## src/rtl/alu_acc_flag_unit.sv

```systemverilog
// Accumulator-based ALU with carry/zero/sign/overflow flags.
// The accumulator is the left operand; the right operand comes from a source mux.
module alu_acc_flag_unit #(
  parameter int WIDTH = 8
) (
  input  logic             clk,
  input  logic             rst,
  input  logic [1:0]       data_src,
  input  logic [WIDTH-1:0] immediate,
  input  logic [WIDTH-1:0] reg_out,
  input  logic [WIDTH-1:0] mem_out,
  input  logic [2:0]       op,
  input  logic             ce_a,
  input  logic             ce_cy,
  output logic [WIDTH-1:0] alu_in,
  output logic [WIDTH-1:0] acc_v,
  output logic             flag_cy,
  output logic             flag_z,
  output logic             flag_s,
  output logic             flag_o
);

  localparam logic [1:0] SRC_MEM_ADDR  = 2'd0;
  localparam logic [1:0] SRC_IMMEDIATE = 2'd1;
  localparam logic [1:0] SRC_INDIRECT  = 2'd2;
  localparam logic [1:0] SRC_REG       = 2'd3;

  localparam logic [2:0] OP_LD  = 3'd0;
  localparam logic [2:0] OP_ADD = 3'd1;
  localparam logic [2:0] OP_ADC = 3'd2;
  localparam logic [2:0] OP_SUB = 3'd3;
  localparam logic [2:0] OP_SBC = 3'd4;
  localparam logic [2:0] OP_AND = 3'd5;
  localparam logic [2:0] OP_OR  = 3'd6;
  localparam logic [2:0] OP_XOR = 3'd7;

  localparam int MSB = WIDTH - 1;

  logic [WIDTH:0]   ext_a;
  logic [WIDTH:0]   ext_b;
  logic [WIDTH:0]   ext_c;
  logic [WIDTH:0]   wide;
  logic [WIDTH-1:0] res;
  logic             co;
  logic             ov;

  always_comb begin
    alu_in = mem_out;
    case (data_src)
      SRC_MEM_ADDR:  alu_in = mem_out;
      SRC_IMMEDIATE: alu_in = immediate;
      SRC_INDIRECT:  alu_in = mem_out;
      SRC_REG:       alu_in = reg_out;
      default:       alu_in = mem_out;
    endcase
  end

  assign ext_a = {1'b0, acc_v};
  assign ext_b = {1'b0, alu_in};
  assign ext_c = {{WIDTH{1'b0}}, flag_cy};

  // Subtraction in WIDTH+1 bits leaves the borrow in the top bit.
  always_comb begin
    wide = '0;
    res  = '0;
    co   = 1'b0;
    ov   = 1'b0;
    case (op)
      OP_LD: begin
        res = alu_in;
      end
      OP_ADD, OP_ADC: begin
        wide = (op == OP_ADC) ? (ext_a + ext_b + ext_c) : (ext_a + ext_b);
        res  = wide[WIDTH-1:0];
        co   = wide[WIDTH];
        ov   = (acc_v[MSB] == alu_in[MSB]) && (res[MSB] != acc_v[MSB]);
      end
      OP_SUB, OP_SBC: begin
        wide = (op == OP_SBC) ? (ext_a - ext_b - ext_c) : (ext_a - ext_b);
        res  = wide[WIDTH-1:0];
        co   = wide[WIDTH];
        ov   = (acc_v[MSB] != alu_in[MSB]) && (res[MSB] != acc_v[MSB]);
      end
      OP_AND: res = acc_v & alu_in;
      OP_OR:  res = acc_v | alu_in;
      OP_XOR: res = acc_v ^ alu_in;
      default: res = alu_in;
    endcase
  end

  always_ff @(posedge clk) begin
    if (!rst) begin
      acc_v   <= '0;
      flag_cy <= 1'b0;
      flag_z  <= 1'b1;
      flag_s  <= 1'b0;
      flag_o  <= 1'b0;
    end else begin
      if (ce_a) begin
        acc_v  <= res;
        flag_z <= (res == '0);
        flag_s <= res[MSB];
        flag_o <= ov;
      end
      if (ce_cy) begin
        flag_cy <= co;
      end
    end
  end

endmodule

```

## config.mk

```make
export PLATFORM = asap7
export DESIGN_NAME = alu_acc_flag_unit
export DESIGN_NICKNAME = d
export VERILOG_FILES = /design/src/rtl/alu_acc_flag_unit.sv
export SDC_FILE = /design/constraint.sdc
export NUM_CORES = 1
export LEC_CHECK = 0
export BUFFER_PORTS_ARGS = -buffer_cell BUFx4_ASAP7_75t_R
export CAP_MARGIN = 20
export CORE_MARGIN = 1.2
export CORE_UTILIZATION = 53
export CORNER = WC
export CTS_CLUSTER_SIZE = 14
export DETAILED_ROUTE_END_ITERATION = 8
export MAX_ROUTING_LAYER = M5
export PLACE_DENSITY = 0.88
export SLEW_MARGIN = 40
export SYNTH_ARGS = -nofsm -noshare
export SYNTH_HDL_FRONTEND = slang
export SYNTH_SLANG_ARGS = --single-unit
```

## constraint.sdc

```tcl
# times in ps, capacitances in fF
create_clock -name clk -period 948 [get_ports clk]
set_input_delay 47.4 -clock clk [delete_from_list [all_inputs] [get_ports clk]]
set_output_delay 47.4 -clock clk [all_outputs]
set_load 3 [all_outputs]
```

==> Yosys cells after proc, flatten, opt, wreduce, memory -nomap -nowiden <==
Index checks and enable logic that the tools add are counted.
Widths: inputs -> output; s select.
{ "totals": {"inputBits": 33, "register_bits": 12} }
{ "op_classes": {"n_reduce_logical": 8, "bitwise": 3, "n_addsub": 4, "n_mux": 6, "n_eq_ne": 14} }
{ "ops": {"columns": ["op", "n"], "rows": [
  ["$pmux 8 s6", 1],
  ["$pmux 8 s3", 1],
  ["$mux 9", 2],
  ["$eq 3x3->1 const B", 4],
  ["$add 8x8->9", 1],
  ["$add 9x1->9", 1],
  ["$sub 8x8->9", 1],
  ["$sub 9x1->9", 1],
  ["$and 8x8->8", 1],
  ["$logic_not 8->1", 1],
  ["$or 8x8->8", 1],
  ["$xor 8x8->8", 1],
  ["$eq 3x2->1 const B", 2],
  ["$reduce_or 2->1", 3],
  ["$eq 2x2->1 const B", 2],
  ["$pmux 1 s2", 2],
  ["$eq 3x1->1 const B", 1],
  ["$logic_not 3->1", 1],
  ["$ne 1x1->1", 3],
  ["$eq 2x1->1 const B", 1],
  ["$logic_and 1x1->1", 2],
  ["$logic_not 2->1", 1],
  ["$eq 1x1->1", 1]
]} }

==> Logic depth before layout (Yosys ltp) <==
Gate-level depths: netlist of run 1.
{ "depth": {"ltp_word": 9, "ltp_mapped": 19, "ltp_nobuf": 18} }

==> Worst setup path before layout of run 1 <==
Ideal clock, no wire load.
{ "synth_path": {"path_kind": "input to register", "from": "input data_src[1]", "to": "register flag_z", "setup_slack_ps": -36.3, "arrival_time_ps": 955.7, "required_time_ps": 919.4, "n_path_buf": 1, "cell_stages": 18, "cell_sequence": "BUFx6f AND2x2 AO211x2 NAND2x1 INVx1 FAx1 NAND2x1 AO211x2 AO32x1 MAJx2 MAJx2 MAJx2 FAx1 OR5x1 OA211x2 OR3x1 AOI211x1 AO31x2"} }
{ "synth_via": {"elab_chain_len": 8, "elab_cells_between_ends": 17, "cone_classes": "add/sub: 4; eq/ne: 3; mux: 4; bitwise: 3; reduce/logical: 3"} }
{ "synth_lines": {"columns": ["item", "line", "text"], "rows": [
  ["from (decl)", "8", "input logic [1:0] data_src,"],
  ["$eq 2x2->1 or $logic_not 2->1 (tied branches)", "49", "case (data_src)"],
  ["$reduce_or 2->1 (no source line)", null, null],
  ["$pmux 8 s3 (*)", "49", null],
  ["via alu_in[1]", "15", "output logic [WIDTH-1:0] alu_in,"],
  ["$sub 8x8->9 or $add 8x8->9 (tied branches)", "79, 73", null],
  ["$sub 9x1->9 or $add 9x1->9 (tied branches)", "79, 73", null],
  ["$mux 9, on equally long branches", "79, 73", null],
  ["$pmux 8 s6 (*)", "68", "case (op)"],
  ["$logic_not 8->1 (*)", "101", "flag_z <= (res == '0);"],
  ["to (signal assigned)", "101", null],
  ["to (decl)", "18", "output logic flag_z,"]
]} }
Mark *: on every way through the listed nets, which the timed path passes. The rest lies on a longest branch.
A chain may end at the register's enable or synchronous reset.

==> Worst setup path after layout of run 1 <==
{ "layout_path": {"from": "register acc_v[0]", "to": "register flag_z"} }
{ "layout_via": {"elab_chain_len": 5, "elab_cells_between_ends": 11, "cone_classes": "add/sub: 4; mux: 3; bitwise: 3; reduce/logical: 1"} }
{ "layout_lines": {"columns": ["item", "line", "text"], "rows": [
  ["from (decl)", "16", "output logic [WIDTH-1:0] acc_v,"],
  ["from (signal assigned)", "100", "acc_v <= res;"],
  ["$sub 8x8->9 or $add 8x8->9 (tied branches)", "79, 73", null],
  ["$sub 9x1->9 or $add 9x1->9 (tied branches)", "79, 73", null],
  ["$mux 9, on equally long branches", "79, 73", null],
  ["$pmux 8 s6 (*)", "68", null],
  ["$logic_not 8->1 (*)", "101", null]
]} }
Every way passes the cells marked *; elsewhere a longest branch is shown, timed or not.

==> results summary, run 1 <==
The worst endpoint data arrival time is around 950 ps. The leakage dissipation came out at 551.8 nW. The remaining number of nets flagged by the antenna check after routing is 0. The part of the total power dissipated in the clock network is 0.085.

The total number of placement rows is 33. The number of failing hold endpoints at the final stage is 0. The sum of overflow across all layers after global routing came out at 0. The worst-case clock buffer depth came out at 2. Among all flip-flop cells after synthesis, the most frequent one is DFFHQNx1_ASAP7_75t_R.

The endpoint identified for the worst register-to-register timing path is flag_z. The sequential share of power is 0.168. The total detailed-routing wirelength came out at 1.089 mm.

IR analysis of the VDD net gives a maximum drop of between 600 and 700 uV. The count of antenna diodes in the layout is 0. Internal power comes to roughly 0.047 mW. The utilization after layout came out at 0.6223.

The chip width came out at 11.56 um. The routed length per placed instance is between 2 and 2.5 um. The post-synthesis average cell area is between 0.1 and 0.15 um^2. In this run the register-to-register setup slack is about 45 ps. The critical path goes through OA211x2, FAx1, BUFx2, NOR2x1, AO32x1, MAJx2, MAJx2, MAJx2, FAx1, INVx1, FAx1, OA211x2, OR3x1, AOI211x1, AO31x2. Ranked by instance count, the synthesized netlist is headed by INVx1_ASAP7_75t_R, AND2x2_ASAP7_75t_R, OA21x2_ASAP7_75t_R. The hold-fix buffer count after cts came out at 0. The total area of sequential cells is around 3.2 um^2. The DRC violations left came out at 0. Sorting the synthesized cells by area gives the leading types as DFFHQNx1_ASAP7_75t_R, AO211x2_ASAP7_75t_R, OA21x2_ASAP7_75t_R.

The post-cts repair resize count came out at 0. For this run, the slowest stage of the critical path takes 117 ps. The count of state elements after synthesis is 11. The combinational family with the most area after synthesis is compound AO/OA/AOI/OAI gates.

The final critical path time including I/O delays and setup is approximately 900 ps. The design area is just over 50 um^2. After synthesis the cells add up to 44.47 um^2. Setup violations remaining at the end of the flow were counted as 0. The max-slew violation total from the final report came out at 0. The final clock period utilization by the worst path is 0.9525. The worst-path cell with the longest stage delay is FAx1_ASAP7_75t_R.

For this run, asynchronously set or reset flops after synthesis account for 0. The area share of the leading cell type in the synthesized netlist is 0.07213. For the pin with the worst max-slew slack, the measured transition is between 150 and 200 ps. The worst hold slack after final layout came out at between 20 and 30 ps.

The count of boundary I/O pins is 53. The critical path ends at flag_z. The data required time at the worst endpoint came out at slightly below 1000 ps. The proportion of layout cells with a drive suffix above 1 came out at 0.4698. The wire length of the first global-routing pass is roughly 1.7 mm.

Setup repair after global routing left no endpoint under its margin. The M4 wire length is 118 um. The number of fill cells is between 400 and 500. The start-to-end type of the worst setup path is reg2reg.

At the end of routability-driven placement, the weighted congestion stood at slightly below 0.7. The worst register-to-register path begins at acc_v[0]. The vertical extent of the die came out at roughly 12 um. The switching part of the total is 0.4571. The number of nets in the synthesized netlist is 430. The routed wire length on M3 is approximately 550 um. Of the synthesized area, sequential elements account for 0.07213.

The clock tree skew after final layout is between 4 and 5 ps. The multi-input gate area in the final layout came out at 37.31 um^2. The ratio of total power to cell area is 1738 nW/um^2. The type of origin of the critical path is a flip-flop. The tree is rooted in a BUFx2_ASAP7_75t_R.

Entering global routing, the biggest net connects 16 pins. The switching power summed over all nets is roughly 0.040 mW. The share of the synthesized netlist area taken by xor and xnor gates is 0.05770. The detailed router placed about 4k vias in this run.

The share of synthesized cell area in full adder, half adder and majority cells came out at 0.03607. The flow ran to the end, and the final reports show no timing, DRC or antenna violations. The number of distinct library cells after synthesis is between 40 and 50. In this run the standard cell core region covers just over 80 um^2.

CTS built an H-tree with a depth of 1. Counting every instance in the synthesized netlist gives between 300 and 400. The via count normalized by instance count came out at 7.933. The post-placement setup slack is -16.03 ps.

The worst-case reg-to-reg path depth is 15. The minimum setup slack in the final design came out at between 40 and 50 ps. The share of the synthesized area in compound gates (AO/OA/AOI/OAI) came out at 0.4321.

The first routing iteration left 87 violations. The number of clock sinks is 11. After clock tree synthesis, the clock-pin slew on the worst setup and hold paths is 38 ps. The number of maximum-capacitance constraint violations is 0.

The total negative slack came out at 0 ps. The port buffer count is 52. The die area is between 100 and 150 um^2. The clock insertion delay at the later pin of the skew report came out at between 60 and 70 ps. The initial standard-cell utilization of the core is 0.5501. The total track usage came out at 0.1253. The post-synthesis share of cell area spent on and, or, nand and nor gates came out at 0.3118. The tightest min-delay check is of the in2reg type. The type of destination of the critical path is a flip-flop. In the post-synthesis netlist, the cell with the most instances is INVx1_ASAP7_75t_R.

Summed over all instances, the cell type with the most area after synthesis is DFFHQNx1_ASAP7_75t_R. The part of the total power dissipated in combinational logic is 0.748. In this run the worst path has a maximum fanout of 3.

After clock tree synthesis, the setup repair step added 0 buffers. For this run, the number of Yosys warnings is 1. Tracing the worst setup path back leads to its startpoint at acc_v[0]. For this block, wires on M2 add up to 381 um.

The final total power is about 0.09 mW. The highest attainable clock frequency came out at 1107 MHz. The finished layout holds 496 standard cells, fillers aside. From synthesis to final layout, the design area changed by 13.11%.

The first detailed-routing pass ran for 4 iterations. After detailed placement, the design holds a cell count of between 400 and 500. The net count reported at finish came out at 468.

The TritonCTS clock tree is built. The number of clock buffers added by TritonCTS is 3. The worst pin sits at a relative slew slack of 0.4571. The via count of the first global-routing pass is approximately 3.7k. The cell area reported after detailed placement came out at 50.01 um^2. The post-DP HPWL is 891.8 um.
layout by cell type (no fill, tap or decap), drive strengths merged, types with 4 or more instances in the layout:
cell    instances
AND2           27
OA21           26
OR3            24
XNOR2          13
AOI21           8
INV            35
OA211          21
AO211          12
OR2            14
AND4            4
NOR2           21
OAI21          13
MAJ             6
FA              4
NAND3           4
OR4             4
AO21           24
AOI211          8
OR5             5
AO221           5
DFFHQN         11
AO32            6
AND3           14
AOI221          6
NAND2          25
BUF            65
OAI22           4
registers in the layout, indices dropped and copies added, names as in the netlist:
signal and flops:
acc_v 8, flag_cy 1, flag_o 1, flag_z 1
layout make-up:
type | count | area share
timing repair buffer | 61 | 0.1186
inverter | 35 | 0.03188
sequential | 11 | 0.06377
multi-input combinational | 319 | 0.7417
tap | 66 | 0.03826
clock buffer | 4 | 0.005797
power by group through the flow:
stage	Combinational [mW]	Sequential (mW)	Clock [mW]
floorplan	0.0560	0.0132	0
global placement	0.0635	0.0149	0
detailed placement	0.0646	0.0149	0
CTS	0.0647	0.0146	0.00733
global route	0.0677	0.0147	0.00780
finish	0.0653	0.0147	0.00740
cell families after synthesis:
logic type	after synthesis
DFF	11
and+or+nand+nor	147
buffers and inverters	63
adders and majority gates	10
xor gates and xnor gates	16
AOI/OAI and AO/OA	146
worst max-delay path, delay by kind of cell, from the launching register on:
family | cells | cell delay [ps]
compound gates | 5 | 293
fa+ha+maj | 6 | 347
buf+inv | 2 | 84
flops | 1 | 90
simple gates | 2 | 68
how the worst min path moves through the flow:
stage | start | end | cells after the start
2_1_floorplan | rst | acc_v[3] | 1
5_1_grt | ce_a | acc_v[7] | 2
3_3_place_gp | ce_a | acc_v[7] | 2
4_1_cts | ce_a | acc_v[7] | 2
6_report | ce_a | acc_v[7] | 2
3_5_place_dp | ce_a | acc_v[7] | 2
layer usage:
layer,share of wire,GRT usage
M6,0,-
M5,0.033,0.02381
M4,0.11,0.02337
M3,0.51,0.2070
M2,0.35,0.2090
M7,0,-
Power figures use the tool's default switching activity.
==> run 2, diff against run 1 <==
--- a/config.mk
+++ b/config.mk
@@ -8,12 +8,13 @@
 export BUFFER_PORTS_ARGS = -buffer_cell BUFx4_ASAP7_75t_R
 export CAP_MARGIN = 20
 export CORE_MARGIN = 1.2
-export CORE_UTILIZATION = 53
+export CORE_UTILIZATION = 60
 export CORNER = WC
+export CTS_BUF_LIST = BUFx4_ASAP7_75t_R BUFx8_ASAP7_75t_R
 export CTS_CLUSTER_SIZE = 14
 export DETAILED_ROUTE_END_ITERATION = 8
 export MAX_ROUTING_LAYER = M5
-export PLACE_DENSITY = 0.88
+export PLACE_DENSITY = 0.94
 export SLEW_MARGIN = 40
 export SYNTH_ARGS = -nofsm -noshare
 export SYNTH_HDL_FRONTEND = slang
==> constraint.sdc (replaced) <==
# times in ps, capacitances in fF
create_clock -name clk -period 880 [get_ports clk]
set_input_delay 44 -clock clk [delete_from_list [all_inputs] [get_ports clk]]
set_output_delay 44 -clock clk [all_outputs]
set_load 3 [all_outputs]
==> results summary, run 2 (synthesis results as in run 1) <==
The highest attainable clock frequency is ~1200 MHz. The startpoint of the tightest hold check path is ce_a. The detailed router placed approximately 4.0k vias in this run. The net count reported at finish came out at 479. The maximum single-stage delay on the critical path is between 90 and 100 ps. During I/O placement, the number of pins put on the boundary was between 50 and 60.

The post-CTS clock slew at the launch and capture registers of the worst setup and hold paths is ~29 ps. Relative to the synthesized area, the layout overhead comes to 15.15%. By startpoint and endpoint, the worst setup path is classified as reg2reg.

The register bank with the most flops is acc_v. The root buffer cell chosen for the clock tree is BUFx4_ASAP7_75t_R. The port buffer count came out at between 50 and 60. The number of buffers and inverters on the critical path is 2.

The part of the total power dissipated in the clock network is 0.113. After clock tree synthesis, the repair step resized 0 gates. The final critical path time including I/O delays and setup came out at around 800 ps. The count of cells in the finished layout, fillers not included, comes to 503. TritonCTS built the clock tree. The area of the placeable core came out at about 71 um^2. The type of destination of the critical path is a flip-flop. The worst slew margin relative to its limit came out at 0.4429. The TritonCTS buffer count is 3. The DRC marker count from the first detailed-route iteration came out at around 140. The worst-case reg-to-reg path depth came out at 15. STA puts the critical path data required time at ~950 ps.

The DRC violations left is 0. The leakage dissipation came out at around 570 nW. The final setup violation count came out at 0. In this run, post-CTS hold repair placed 0 buffers.

At the end of the flow the core is filled with cells to 0.7170. The worst hold slack after final layout is 16.55 ps. The total number of placement rows is 31. The design draws 0.09917 mW. The top cell types in the final layout, fill and taps aside, are BUFx4_ASAP7_75t_R, INVx1_ASAP7_75t_R, AND2x2_ASAP7_75t_R, OA21x2_ASAP7_75t_R.

The ratio of total power to cell area came out at 1937 nW/um^2. The placer congestion estimate came out at 0.6790. The post-CTS repair timing setup buffer count came out at 0.

The vertical extent of the die is approximately 11 um. The startpoint of the lowest-slack register-to-register path is acc_v[0]. Traced cell by cell, the critical path runs through OA211x2, FAx1, BUFx3, NOR2x1, AO32x1, MAJx2, MAJx2, MAJx2, FAx1, OR5x1, OA211x2, OR3x1, AOI211x1, BUFx2, AOI21x1.

The slowest stage of the critical path belongs to the cell OR5x1_ASAP7_75t_R. The max-slew violation total from the final report is 0. After detailed placement, the design holds a cell count of approximately 500. The count of antenna diodes in the layout is 0. The path with the worst hold slack has its endpoint at acc_v[7]. Of all nets on the critical path, the largest fanout is 4. The register with the most flip-flops in the layout has 8 of them. The worst setup path is launched from a flip-flop. The sum of overflow across all layers after global routing is 0. The die area is around 120 um^2.

The number of failing hold endpoints at the final stage was 0. In the global route stage, overall resource usage came out at 0.1443. The run finished with clean final reports.

Once detail routing completed, the nets flagged for antenna violations numbered 0. Entering global routing, the biggest net connects 16 pins. Clock tree synthesis found a total of 11 sinks. The chip width is between 10 and 15 um. The number of stages on the worst hold path is 2. The worst ir drop on vdd is between 600 and 700 uV. The switching part of the total is 0.4433. The routed length per placed instance came out at 2.167 um. Leaving out fill and tap cells, the most frequent cell in the layout is BUFx4_ASAP7_75t_R. The slack of the worst reg-to-reg path came out at 59 ps. The number of maximum-capacitance constraint violations came out at 0. The initial utilization of the core area, before any placement, comes to 0.6227.

The first global-routing pass estimated 1.773 mm of wire. Setup repair after global routing left no endpoint under its margin. The internal power of the cells came out at 0.05464 mW. The clock insertion delay at the later pin of the skew report came out at about 72 ps. The sequential share of power came out at 0.160. The via count of the first global-routing pass is 3,726. The clock tree skew after final layout is between 4 and 5 ps. The analysis attributes to net switching a power of ~0.044 mW. The slew at the pin with the worst max-slew slack is 178.3 ps.

The worst-case clock buffer depth came out at 2. The number of fill cells is around 340. The worst endpoint data arrival time came out at approximately 890 ps. After detailed routing, the number of vias per cell comes to roughly 8.0. The proportion of layout cells with a drive suffix above 1 came out at 0.4830. The first-pass iteration count of the detailed router came out at 4.

After routing, the total negative slack on setup checks comes to 0 ps. The H-tree depth is 1. Of the total power, combinational logic draws 0.727. The worst flop-to-flop path endpoint is acc_v[7].

The most frequent cell on the critical path is MAJx2_ASAP7_75t_R. The worst min-delay path category is in2reg. The final layout contains routed wiring with a total length of 1.090 mm. Dividing the final minimum period by the clock period gives 0.9335. The post-DP HPWL came out at roughly 910 um. In this design, the largest share of critical-path delay is due to adder cells.
==> run 2: cell count changes in the layout (fill, tap and decap cells not counted) <==
cell	before	now
BUFx2_ASAP7_75t_R	13	17
BUFx3_ASAP7_75t_R	0	3
AND2x4_ASAP7_75t_R	0	1
BUFx4_ASAP7_75t_R	52	56
AND2x2_ASAP7_75t_R	27	26
==> run 2: through the flow <==
step	setup WS (ps)	area, um^2
after floorplan	-53.08	44.75
after global placement	4.375	50.80
after detailed placement	-4.511	50.80
after CTS	61.17	51.21
after global routing	31.77	51.21
final	58.52	51.21
==> run 2: worst max path at each step <==
stage,end,start,slack [ps],depth (start not counted)
global placement,flag_z,data_src[1],4,19
detailed placement,flag_z,data_src[1],-5,19
floorplan,flag_z,data_src[1],-53,18
global route,acc_v[7],acc_v[0],32,17
CTS,acc_v[7],acc_v[0],61,17
finish,acc_v[7],acc_v[0],59,15
==> run 2: area by class of cell <==
cell class,count,area [um^2],area share
Multi-Input combinational cell,319,37.37,0.7298
Timing Repair Buffer,72,6.809,0.1330
Tap cell,62,1.808,0.03531
Sequential cell,11,3.208,0.06264
Clock buffer,4,0.4082,0.007973
Inverter,35,1.604,0.03132
==> run 2: layer usage <==
layer | GRT usage | wire length (um) | vias up
M7 | - | 0 | -
M6 | - | 0 | 0
M5 | 0.02145 | 23 | 0
M4 | 0.03057 | 133 | 24
M3 | 0.2455 | 577 | 312
M2 | 0.2339 | 356 | 2130
M1 | - | - | 1535
==> run 2: power groups by stage <==
stage | clock [mW] | sequential [mW] | combinational (mW)
after floorplan | 0 | 0.0142 | 0.0605
after global placement | 0 | 0.0161 | 0.0699
after detailed placement | 0 | 0.0161 | 0.0713
after CTS | 0.0113 | 0.0158 | 0.0714
after global routing | 0.0119 | 0.0159 | 0.0748
final | 0.0112 | 0.0159 | 0.0721
